[src/rtl/hermes_input_buffer_pkg.sv]
// Hermes router shared types and sizing constants.
// Provides the input-buffer FSM state type and default widths.
package HermesPkg;

  localparam int HERMES_FLIT_SIZE   = 32;
  localparam int HERMES_BUFFER_SIZE = 8;
  localparam int HERMES_NPORT       = 5;

  typedef enum logic [2:0] {
    S_IDLE,
    S_REQ,
    S_HEADER,
    S_SIZE,
    S_PAYLOAD
  } hermes_buffer_state_t;

endpackage

[src/rtl/hermes_input_buffer_if.sv]
// Input-buffer bus: upstream flit link, routing request, crossbar link.
// master = router side driving flits/acks; slave = the input buffer.
interface hermes_input_buffer_if
  import HermesPkg::*;
#(
  parameter int FLIT_SIZE = HERMES_FLIT_SIZE
);

  logic                 rx_i;
  logic [FLIT_SIZE-1:0] data_i;
  logic                 credit_o;
  logic                 h_o;
  logic                 ack_h_i;
  logic                 data_av_o;
  logic [FLIT_SIZE-1:0] data_o;
  logic                 data_ack_i;
  logic                 sending_o;

  modport master (
    output rx_i,
    output data_i,
    output ack_h_i,
    output data_ack_i,
    input  credit_o,
    input  h_o,
    input  data_av_o,
    input  data_o,
    input  sending_o
  );

  modport slave (
    input  rx_i,
    input  data_i,
    input  ack_h_i,
    input  data_ack_i,
    output credit_o,
    output h_o,
    output data_av_o,
    output data_o,
    output sending_o
  );

endinterface

[src/rtl/hermes_input_buffer_fifo.sv]
// Circular flit storage with wrapping pointers and occupancy count.
// Ports: wr_i/data_i push, rd_i pop, head_o, full_o, empty_o.
module hermes_fifo
  import HermesPkg::*;
#(
  parameter int FLIT_SIZE   = HERMES_FLIT_SIZE,
  parameter int BUFFER_SIZE = HERMES_BUFFER_SIZE
) (
  input  logic                 clk_i,
  input  logic                 rst_ni,
  input  logic                 wr_i,
  input  logic [FLIT_SIZE-1:0] data_i,
  input  logic                 rd_i,
  output logic [FLIT_SIZE-1:0] head_o,
  output logic                 full_o,
  output logic                 empty_o
);

  localparam int AW = $clog2(BUFFER_SIZE);
  localparam int CW = AW + 1;
  localparam logic [CW-1:0] DEPTH = CW'(BUFFER_SIZE);

  logic [FLIT_SIZE-1:0] mem_q [BUFFER_SIZE];
  logic [AW-1:0] wr_ptr_q, wr_ptr_d;
  logic [AW-1:0] rd_ptr_q, rd_ptr_d;
  logic [CW-1:0] count_q, count_d;

  always_comb begin
    wr_ptr_d = wr_ptr_q;
    rd_ptr_d = rd_ptr_q;
    count_d  = count_q;
    if (wr_i) wr_ptr_d = wr_ptr_q + AW'(1);
    if (rd_i) rd_ptr_d = rd_ptr_q + AW'(1);
    unique case (1'b1)
      wr_i && !rd_i: count_d = count_q + CW'(1);
      rd_i && !wr_i: count_d = count_q - CW'(1);
      default: ;
    endcase
  end

  always_ff @(posedge clk_i or negedge rst_ni) begin
    if (!rst_ni) begin
      wr_ptr_q <= '0;
      rd_ptr_q <= '0;
      count_q  <= '0;
    end else begin
      wr_ptr_q <= wr_ptr_d;
      rd_ptr_q <= rd_ptr_d;
      count_q  <= count_d;
    end
  end

  // Storage is deliberately left unreset.
  always_ff @(posedge clk_i) begin
    if (wr_i) mem_q[wr_ptr_q] <= data_i;
  end

  assign head_o  = mem_q[rd_ptr_q];
  assign full_o  = (count_q == DEPTH);
  assign empty_o = (count_q == '0);

endmodule

[src/rtl/hermes_input_buffer.sv]
// Hermes per-port input buffer: FIFO, route request and packet tracking.
// Ports: clk_i, rst_ni, bus (slave) carrying flit, route and crossbar links.
module hermes_input_buffer
  import HermesPkg::*;
#(
  parameter int FLIT_SIZE   = HERMES_FLIT_SIZE,
  parameter int BUFFER_SIZE = HERMES_BUFFER_SIZE
) (
  input  logic                  clk_i,
  input  logic                  rst_ni,
  hermes_input_buffer_if.slave  bus
);

  hermes_buffer_state_t state_q, state_d;
  logic [FLIT_SIZE-1:0] flits_left_q, flits_left_d;
  logic [FLIT_SIZE-1:0] head;
  logic full, empty;
  logic in_pkt, data_av, wr, rd;

  // Credit depends only on the registered count, never on a same-cycle read.
  assign wr = bus.rx_i & ~full;
  assign rd = data_av & bus.data_ack_i;

  hermes_fifo #(
    .FLIT_SIZE   (FLIT_SIZE),
    .BUFFER_SIZE (BUFFER_SIZE)
  ) u_fifo (
    .clk_i   (clk_i),
    .rst_ni  (rst_ni),
    .wr_i    (wr),
    .data_i  (bus.data_i),
    .rd_i    (rd),
    .head_o  (head),
    .full_o  (full),
    .empty_o (empty)
  );

  assign in_pkt = (state_q == S_HEADER) ||
                  (state_q == S_SIZE) ||
                  (state_q == S_PAYLOAD);
  assign data_av = in_pkt & ~empty;

  assign bus.credit_o  = ~full;
  assign bus.h_o       = (state_q == S_REQ);
  assign bus.data_av_o = data_av;
  assign bus.data_o    = data_av ? head : '0;
  assign bus.sending_o = in_pkt;

  always_comb begin
    state_d      = state_q;
    flits_left_d = flits_left_q;
    unique case (state_q)
      S_IDLE: begin
        if (!empty) state_d = S_REQ;
      end
      S_REQ: begin
        if (bus.ack_h_i) state_d = S_HEADER;
      end
      S_HEADER: begin
        if (rd) state_d = S_SIZE;
      end
      S_SIZE: begin
        if (rd) begin
          flits_left_d = head;
          state_d = (head == '0) ? S_IDLE : S_PAYLOAD;
        end
      end
      S_PAYLOAD: begin
        if (rd) begin
          flits_left_d = flits_left_q - FLIT_SIZE'(1);
          if (flits_left_q == FLIT_SIZE'(1)) state_d = S_IDLE;
        end
      end
      default: state_d = S_IDLE;
    endcase
  end

  always_ff @(posedge clk_i or negedge rst_ni) begin
    if (!rst_ni) begin
      state_q      <= S_IDLE;
      flits_left_q <= '0;
    end else begin
      state_q      <= state_d;
      flits_left_q <= flits_left_d;
    end
  end

endmodule

[src/flat_wrapper.sv]
// flat-port wrapper written by rule: the top's interface ports become plain ports
module hermes_input_buffer_flat import HermesPkg::*;
#(
  parameter int FLIT_SIZE   = HERMES_FLIT_SIZE,
  parameter int BUFFER_SIZE = HERMES_BUFFER_SIZE
)
  (clk_i, rst_ni, bus_rx_i, bus_data_i, bus_ack_h_i, bus_data_ack_i, bus_credit_o, bus_h_o, bus_data_av_o, bus_data_o, bus_sending_o);
  hermes_input_buffer_if #(.FLIT_SIZE(FLIT_SIZE)) bus_i ();
  input  logic clk_i;
  input  logic rst_ni;
  input wire logic [$bits(bus_i.rx_i)-1:0] bus_rx_i;
  input wire logic [$bits(bus_i.data_i)-1:0] bus_data_i;
  input wire logic [$bits(bus_i.ack_h_i)-1:0] bus_ack_h_i;
  input wire logic [$bits(bus_i.data_ack_i)-1:0] bus_data_ack_i;
  output wire logic [$bits(bus_i.credit_o)-1:0] bus_credit_o;
  output wire logic [$bits(bus_i.h_o)-1:0] bus_h_o;
  output wire logic [$bits(bus_i.data_av_o)-1:0] bus_data_av_o;
  output wire logic [$bits(bus_i.data_o)-1:0] bus_data_o;
  output wire logic [$bits(bus_i.sending_o)-1:0] bus_sending_o;
  assign bus_i.rx_i = bus_rx_i;
  assign bus_i.data_i = bus_data_i;
  assign bus_i.ack_h_i = bus_ack_h_i;
  assign bus_i.data_ack_i = bus_data_ack_i;
  assign bus_credit_o = bus_i.credit_o;
  assign bus_h_o = bus_i.h_o;
  assign bus_data_av_o = bus_i.data_av_o;
  assign bus_data_o = bus_i.data_o;
  assign bus_sending_o = bus_i.sending_o;
  hermes_input_buffer #(.FLIT_SIZE(FLIT_SIZE), .BUFFER_SIZE(BUFFER_SIZE)) u_core (.clk_i(clk_i), .rst_ni(rst_ni), .bus(bus_i));
endmodule
[config.mk]
export PLATFORM = asap7
export DESIGN_NAME = hermes_input_buffer_flat
export DESIGN_NICKNAME = d
export VERILOG_FILES = /design/src/rtl/hermes_input_buffer_pkg.sv /design/src/rtl/hermes_input_buffer_if.sv /design/src/rtl/hermes_input_buffer_fifo.sv /design/src/rtl/hermes_input_buffer.sv /design/src/flat_wrapper.sv
export SDC_FILE = /design/constraint.sdc
export NUM_CORES = 1
export LEC_CHECK = 0
export BUFFER_PORTS_ARGS = -buffer_cell BUFx3_ASAP7_75t_R
export CORE_MARGIN = 1
export CORE_UTILIZATION = 55
export CORNER = TC
export DETAILED_ROUTE_END_ITERATION = 10
export PLACE_DENSITY_LB_ADDON = 0.08
export SYNTH_ARGS = -nofsm -noshare
export SYNTH_HDL_FRONTEND = slang
export SYNTH_SLANG_ARGS = --single-unit
[constraint.sdc]
# times in ps, capacitances in fF
create_clock -name clk_i -period 1030 [get_ports clk_i]
set_input_delay 309 -clock clk_i [delete_from_list [all_inputs] [get_ports clk_i]]
set_output_delay 309 -clock clk_i [all_outputs]
set_load 2 [all_outputs]
# == After elaboration in Yosys (flattened, before gate mapping) ==
# Memories as Yosys holds them, arrays and structs flattened.
# Index checks and enable logic that the tools add are counted.
# totals
register_bits,45
mem_bits_rw,256
input_bits,37
wordCells,56
memories,1
# memory_table
name,words,word_bits,read_ports,rd_ports_with_merged_regs,wr,line_no,source
u_core.u_fifo.mem_q,8,32,1,0,1,hermes_input_buffer_fifo.sv:23,logic [FLIT_SIZE-1:0] mem_q [BUFFER_SIZE];
# classes
add_sub_neg,5
n_eq_ne,12
n_mux,15
bitwise,5
n_reduce_logical,13
# op_table
operator,count
$mux 32,3
$pmux 32 s2,1
$eq 32x1->1 const B,1
$logic_not 32->1,1
$sub 32x1->32 const B,1
$mux 3,7
$pmux 3 s5,1
$ne 2x2->1 const B,6
$pmux 4 s2,1
$add 3x1->3 const B,2
$eq 3x2->1 const B,2
$reduce_and 6->1,1
$add 4x1->4 const B,1
$eq 4x4->1 const B,1
$logic_not 4->1,1
$reduce_bool 2->1,2
$sub 4x1->4 const B,1
$and 1x1->1,3
$eq 3x1->1 const B,1
$eq 3x3->1 const B,1
$logic_not 3->1,1
$reduce_and 3->1,1
$logic_and 1x1->1,2
$logic_not 1->1,2
other kinds (3),6

# == Logic depth before layout (Yosys ltp) ==
# Gate-level depths: netlist of the first run.
# logic_depth
word_depth,8
mapped_depth,11
depth_no_buf,8

# == Cells and area by module ==
# A second synthesis of the first run with hierarchy kept.
# unflattened
hier_cells,1690
hier_area_um2,218.642
# modules_own_cells
module,n_inst,cells_each,area_per_inst_um2,seq_area_each_um2
hermes_fifo,1,1345,174.114,78.440
hermes_input_buffer,1,345,44.527,13.268

# == Worst setup path after synthesis of the first run ==
# No wires, ideal clock.
# synth_path
path_type,register to output
from,register u_core.u_fifo.rd_ptr_q[1]
to,output bus_data_o[16]
arrival_ps,265.6
required_time_ps,721.0
setup_slack_ps,455.4
stages_incl_launch_ff,8
n_path_buf,2
path_cell_list,DFFASRHQNx1 -> INVx2 -> BUFx6f -> BUFx6f -> NAND2x1 -> OA211x2 -> OR4x1 -> AND2x2
# synth_between
elab_chain_len,2
# synth_rtl
element,line_no,source
start: declaration,hermes_input_buffer_fifo.sv:25,"logic [AW-1:0] rd_ptr_q, rd_ptr_d;"
start signal: assignment,hermes_input_buffer_fifo.sv:48,rd_ptr_q <= rd_ptr_d;
$mem_v2 8x32,n/a,
$mux 32,hermes_input_buffer.sv:46,assign bus.data_o = data_av ? head : '0;
end: declaration,flat_wrapper.sv:18,output wire logic [$bits(bus_i.data_o)-1:0] bus_data_o;
# No other way between the ends.

# == Worst setup path after layout of the first run ==
# layout_path
from,register u_core.u_fifo.rd_ptr_q[1]
to,output bus_data_o[8]
# The elaborated chain is that of the path after synthesis.

==> flow_summary.json, run 1 <==
{
  "arrival_ps": 539,
  "slew_headroom_pct": 4.36,
  "area_growth_pct": 6.51,
  "p_leak_nw": 173,
  "synth_comb_area_leader": "simple AND/OR/NAND/NOR gates",
  "setup_viol": 0,
  "synthSimpleGateAreaFrac_pct": 27.5,
  "rsz0062_at_grt": "false",
  "gr-total-overflow": 0,
  "cts_num_sinks": 301,
  "cts_max_path_buffers": 3,
  "critPathCaptureType": "output pin",
  "wl_m3_um": 2040,
  "maxCapViolations": 0,
  "yosys_warnings": 1,
  "synth_area_leaders": "DFFHQNx1, NAND2x1, AO21x1",
  "wl_per_cell_um": 2.46,
  "dr.pass1.iters": 4,
  "period_minus_slack_ps": 848,
  "clockRootBuffer": "BUFx4",
  "synth.distinct_cells": 36,
  "ios": 73,
  "powerDensity_nw_per_um2": 9330,
  "synth-compound-area-share_pct": 22.7,
  "synthCells": 1605,
  "via_per_inst": 7.84,
  "dp_hpwl_um": 2740,
  "synth_fa_ha_area_share_pct": 0.0966,
  "max_freq_mhz": 1180,
  "multi_input_comb_area_sq_um": 108,
  "clock_latency_ps": 98,
  "portBuffers": 72,
  "yosysTopAreaCell": "DFFHQNx1",
  "hold_path.class": "reg -> reg",
  "fillCellCount": 2092,
  "ctsResizeCount": 0,
  "cts_setup_buffers": 0,
  "path_clk_slew_ps": 15,
  "vias": 14300,
  "die_w_um": 21.6,
  "synth_area_per_cell_sq_um": 0.132,
  "peakVddDrop_uv": 4110,
  "dieArea_sq_um": 467,
  "crit_required_ps": 721,
  "setup_tns_ps": 0,
  "routed_wl_um": 4500,
  "layout-drive-gt1-share_pct": 24.2,
  "wl_m4_um": 509,
  "crit_fanout": 32,
  "synth_area_sq_um": 211,
  "grt_pass1_vias": 12500,
  "grt_pass1_wl_um": 6830,
  "numCtsBuffers": 38,
  "fin_nets": 1696,
  "grt_max_degree": 110,
  "initial_core_util_pct": 55.6,
  "synth_top_area_share_pct": 35.3,
  "tightest_slew_ps": 306,
  "status": "complete, no violations",
  "holdWs_ps": 58.1,
  "regArea_sq_um": 91.7,
  "ys_ff_latch": 301,
  "diodes": 0,
  "crit_type": "reg -> out",
  "startpoint_type": "flop",
  "drtAntennaViolNets": 0,
  "die_h_um": 21.6,
  "finClkSkew_ps": 7.17,
  "drc": 0,
  "h-tree-depth": 2,
  "synth_xor_area_share_pct": 0.683,
  "hold_viol": 0,
  "rows": 72,
  "ctsHoldBuffers": 0,
  "m2Wirelength_um": 1870,
  "slew_viol_final": 0,
  "gp_congestion": 0.566,
  "core_area_sq_um": 380,
  "gr-usage-all-layers_pct": 11.6,
  "fin_crit_sh_pct": 82.3,
  "yosysSeqAreaShare_pct": 43.4,
  "cts_tree": "done",
  "drt_iter0_drc": 299
}
-- power breakdown --
part | total (mW) | internal (mW) | switching [mW]
Combinational | 1.00 | 0.513 | 0.488
Sequential | 0.820 | 0.665 | 0.155
Clock | 0.279 | 0.158 | 0.121
Total | 2.10 | 1.34 | 0.763
-- final timing paths --
kind | from | to | slack [ps] | cells past startpoint
worst max-delay path | u_core.u_fifo.rd_ptr_q[1] | bus_data_o[8] | 182 | 6
worst min-delay path | u_core.flits_left_q[27] | u_core.flits_left_q[27] | 58 | 1
worst max register to register | u_core.state_q[1] | u_core.flits_left_q[30] | 450 | 8
worst min register to register | u_core.flits_left_q[27] | u_core.flits_left_q[27] | 58 | 1
max in group asynchronous | rst_ni | u_core.u_fifo.count_q[3] | 755 | 1
min in group asynchronous | rst_ni | u_core.flits_left_q[21] | 222 | 1
-- flip-flops by register name, indices dropped and copies added (netlist names) --
name                    cells
u_core.flits_left_q        32
u_core.state_q              3
u_core.u_fifo.count_q       4
u_core.u_fifo.mem_q       256
u_core.u_fifo.rd_ptr_q      3
u_core.u_fifo.wr_ptr_q      3
-- layout by cell type (no fill, tap or decap), types with 8 or more instances in the layout --
cell / netlist / final
AND2x2: 53 / 53
INVx1: 57 / 57
OAI22x1: 10 / 10
OR4x1: 23 / 23
XNOR2x2: 8 / 8
AO22x1: 10 / 10
OR2x2: 23 / 23
OA21x2: 83 / 83
BUFx4f: 2 / 9
NOR2x1: 199 / 199
TIEHIx1: 1 / 45
DFFHQNx1: 256 / 256
OA211x2: 36 / 36
AND3x1: 31 / 31
AO33x2: 48 / 48
BUFx8: 0 / 36
DFFASRHQNx1: 45 / 45
AO21x1: 240 / 240
AOI21x1: 24 / 24
AND4x1: 14 / 14
NAND2x1: 292 / 292
BUFx2: 94 / 13
BUFx3: 15 / 81
-- synthesized netlist by cell type --
master       number
INVx2             3
AO22x2            1
AO33x2           48
FAx1              1
AND4x1           14
BUFx4f            2
AND2x2           53
NAND2x1         292
DFFASRHQNx1      45
AND2x4            1
AO22x1           10
OR4x1            23
OAI21x1           6
AND5x1            2
XOR2x2            1
OR2x2            23
AO21x1          240
AO221x1           1
AOI22x1           3
XNOR2x2           8
BUFx6f            5
TIEHIx1           1
AOI21x1          24
NAND3x1           3
NOR2x1          199
AND3x1           31
BUFx2            94
BUFx3            15
OR3x1             5
DFFHQNx1        256
OA211x2          36
OR5x1             7
OAI22x1          10
AO32x1            2
OA21x2           83
INVx1            57
-- critical path: stages (launching register included) --
cell         delay (ps)
DFFASRHQNx1          63
BUFx3                64
NOR2x1              113
OA211x2              85
OR4x1                57
AND2x2               31
BUFx3                20
-- routing by layer --
metal  GRT usage [%]  part of all wire (%)
M4              3.09                    11
M2              29.8                    41
M5              1.92                   1.8
M6                 0                     0
M7                 0                     0
M3              21.9                    45
-- cells by family after synthesis --
group / Yosys count
buf+inv: 176
fa+ha+maj: 1
flops: 301
simple gates: 653
xor+xnor: 9
other cells: 1
compound gates: 464
-- through the flow --
step | cells | setup slack (ps) | instance area, sq um | util (%) | power [mW]
floorplan | 1649 | 455 | 213 | - | 1.67
global placement | 1761 | 289 | 216 | 56.8 | 1.81
detailed placement | 1762 | 288 | 216 | 56.9 | 1.82
CTS | 1827 | 182 | 225 | 59.2 | 2.10
global route | 1827 | 165 | 225 | 59.2 | 2.17
finish | 1827 | 182 | 225 | 59.2 | 2.10
-- layout make-up --
| cell class | instances | share of cell area [%] |
|---|---|---|
| timing repair buffer | 85 | 3.43 |
| clock buffer | 65 | 4.00 |
| multi-input combinational | 1127 | 47.9 |
| sequential | 301 | 40.7 |
| inverter | 60 | 1.20 |
| tap | 144 | 1.87 |
| tie | 45 | 0.875 |
No activity file was read; power rests on OpenSTA's default activity.
==> run 2: changes to the inputs <==
- clock period: 1030 -> 840 ps (I/O delays scaled with it)
==> run 2 against run 1 <==
Die area unchanged. Total power up 23%. Utilization up 0.24 points. Critical path depth unchanged. Global-route usage up 0.17 points. Sequential share of layout area down 0.17 points. Wire length up 0.76%. Design area up 0.41%. Flip-flop and latch count unchanged.
==> flow_summary.json, run 2 (synthesis gave the netlist of run 1 again) <==
{
  "status": "complete, no violations",
  "busiest_layer": "M2",
  "cts_num_sinks": 301,
  "hp-start": "u_core.flits_left_q[21]",
  "clockRootBuffer": "BUFx4",
  "via_per_inst": 7.91,
  "h-tree-depth": 2,
  "ctsResizeCount": 0,
  "grt_max_degree": 110,
  "tightest_slew_ps": 249,
  "crit_type": "reg -> out",
  "grt_pass1_vias": 12800,
  "rsz0062_at_grt": "false",
  "maxCapViolations": 0,
  "m2Wirelength_um": 1930,
  "drc": 0,
  "largest_reg_flops": 256,
  "wl_m4_um": 423,
  "gr-total-overflow": 0,
  "wl_per_cell_um": 2.47,
  "setup_viol": 0,
  "diodes": 0,
  "dp_hpwl_um": 2820,
  "final_cells": 1834,
  "layout-drive-gt1-share_pct": 24.5,
  "timing.final.ws_setup_ps": 118,
  "powerDensity_nw_per_um2": 11400,
  "startpoint_type": "flop",
  "peakVddDrop_uv": 4010,
  "holdPathStages": 1,
  "setup_tns_ps": 0,
  "die_h_um": 21.6,
  "max_freq_mhz": 1380,
  "finClkSkew_ps": 7.29,
  "numCtsBuffers": 37,
  "fin_crit_sh_pct": 86.0,
  "layout_common_cells": "NAND2x1, DFFHQNx1, AO21x1",
  "dr.pass1.iters": 4,
  "cts_max_path_buffers": 3,
  "reg2reg_to": "u_core.flits_left_q[30]",
  "period_minus_slack_ps": 722,
  "gp_congestion": 0.567,
  "vias": 14500,
  "drtAntennaViolNets": 0,
  "ctsHoldBuffers": 0,
  "rrSetupSlack_ps": 364,
  "portBuffers": 72,
  "critPathCaptureType": "output pin",
  "hold_path_end": "u_core.flits_left_q[21]",
  "crit_fanout": 25,
  "hold_viol": 0,
  "max_flop_register": "u_core.u_fifo.mem_q",
  "p_leak_nw": 175,
  "ios": 73,
  "area_growth_pct": 6.95,
  "clock_latency_ps": 99,
  "arrival_ps": 470,
  "slew_viol_final": 0,
  "cts_setup_buffers": 0,
  "fillCellCount": 2055,
  "crit_required_ps": 588,
  "rows": 72,
  "grt_use_m3_pct": 22.2,
  "routed_wl_um": 4540,
  "place_ws_ps": 225,
  "rr_startpoint": "u_core.state_q[2]",
  "m4_usage_pct": 2.38,
  "p_total_mw": 2.58,
  "core_area_sq_um": 380,
  "drt_iter0_drc": 382,
  "path_clk_slew_ps": 15,
  "cts_tree": "done",
  "place_inst": 1768,
  "initial_core_util_pct": 55.6,
  "hold_path.class": "reg -> reg",
  "wl_m3_um": 2080,
  "slew_headroom_pct": 22.3,
  "ff2ff_path_depth": 6,
  "layout_commonest_cell": "NAND2x1",
  "dieArea_sq_um": 467,
  "reg_top3": "u_core.u_fifo.mem_q x256, u_core.flits_left_q x32, u_core.u_fifo.count_q x4",
  "fin_nets": 1701,
  "die_w_um": 21.6,
  "gr-usage-all-layers_pct": 11.7,
  "post-route-util_pct": 59.5,
  "m2_usage_pct": 30.5,
  "grt_pass1_wl_um": 6930
}
==> run 2: cell count changes in the layout (fill, tap and decap cells not counted), sizes merged <==
| cell | before | now |
|---|---|---|
| BUF | 150 | 154 |
| INV | 60 | 63 |
==> run 2: how the worst max path moves through the flow <==
| stage | start | end | depth (start not counted) |
|---|---|---|---|
| after floorplan | u_core.u_fifo.rd_ptr_q[1] | bus_data_o[16] | 7 |
| after detailed placement | u_core.u_fifo.rd_ptr_q[1] | bus_data_o[8] | 6 |
| after global placement | u_core.u_fifo.rd_ptr_q[1] | bus_data_o[8] | 6 |
| after global routing | u_core.u_fifo.rd_ptr_q[1] | bus_data_o[8] | 6 |
| after CTS | u_core.u_fifo.rd_ptr_q[1] | bus_data_o[8] | 6 |
| final | u_core.u_fifo.rd_ptr_q[1] | bus_data_o[31] | 6 |
==> run 2: worst max-delay path: stages (launching register included) <==
cell         delay [ps]
DFFASRHQNx1          94
BUFx3                62
AND2x4               52
OA211x2              49
OR4x1                57
AND2x2               30
BUFx3                19
==> run 2: layer usage <==
metal	vias to the layer above	part of all wire (%)
M1	5546	-
M2	8066	43
M3	798	46
M4	89	9.3
M5	2	2.3
M6	0	0
M7	-	0
==> run 2: cell type report <==
cell class / count / area [sq um] / share of cell area, %
multi-input cells: 1127 / 108 / 47.7
clock buffers: 63 / 8.84 / 3.91
clock inverters: 3 / 0.219 / 0.0968
flip-flops and latches: 301 / 91.7 / 40.6
inverters: 60 / 2.70 / 1.19
well taps: 144 / 4.20 / 1.86
tie cells: 45 / 1.97 / 0.871
repair buffers: 91 / 8.60 / 3.81
==> run 2: report_power, final <==
group | internal, mW | switching, mW | leakage, nW | total [mW]
combinational | 0.628 | 0.595 | 97.0 | 1.22
sequential | 0.815 | 0.195 | 66.5 | 1.01
clock | 0.192 | 0.152 | 11.6 | 0.344
total | 1.64 | 0.941 | 175 | 2.58
==> run 2: metrics by stage <==
stage | cell area (sq um) | hold WS [ps]
floorplan | 213 | 54.9
global placement | 217 | 57.9
detailed placement | 217 | 57.4
CTS | 226 | 57.8
global route | 226 | 59.3
finish | 226 | 58.5
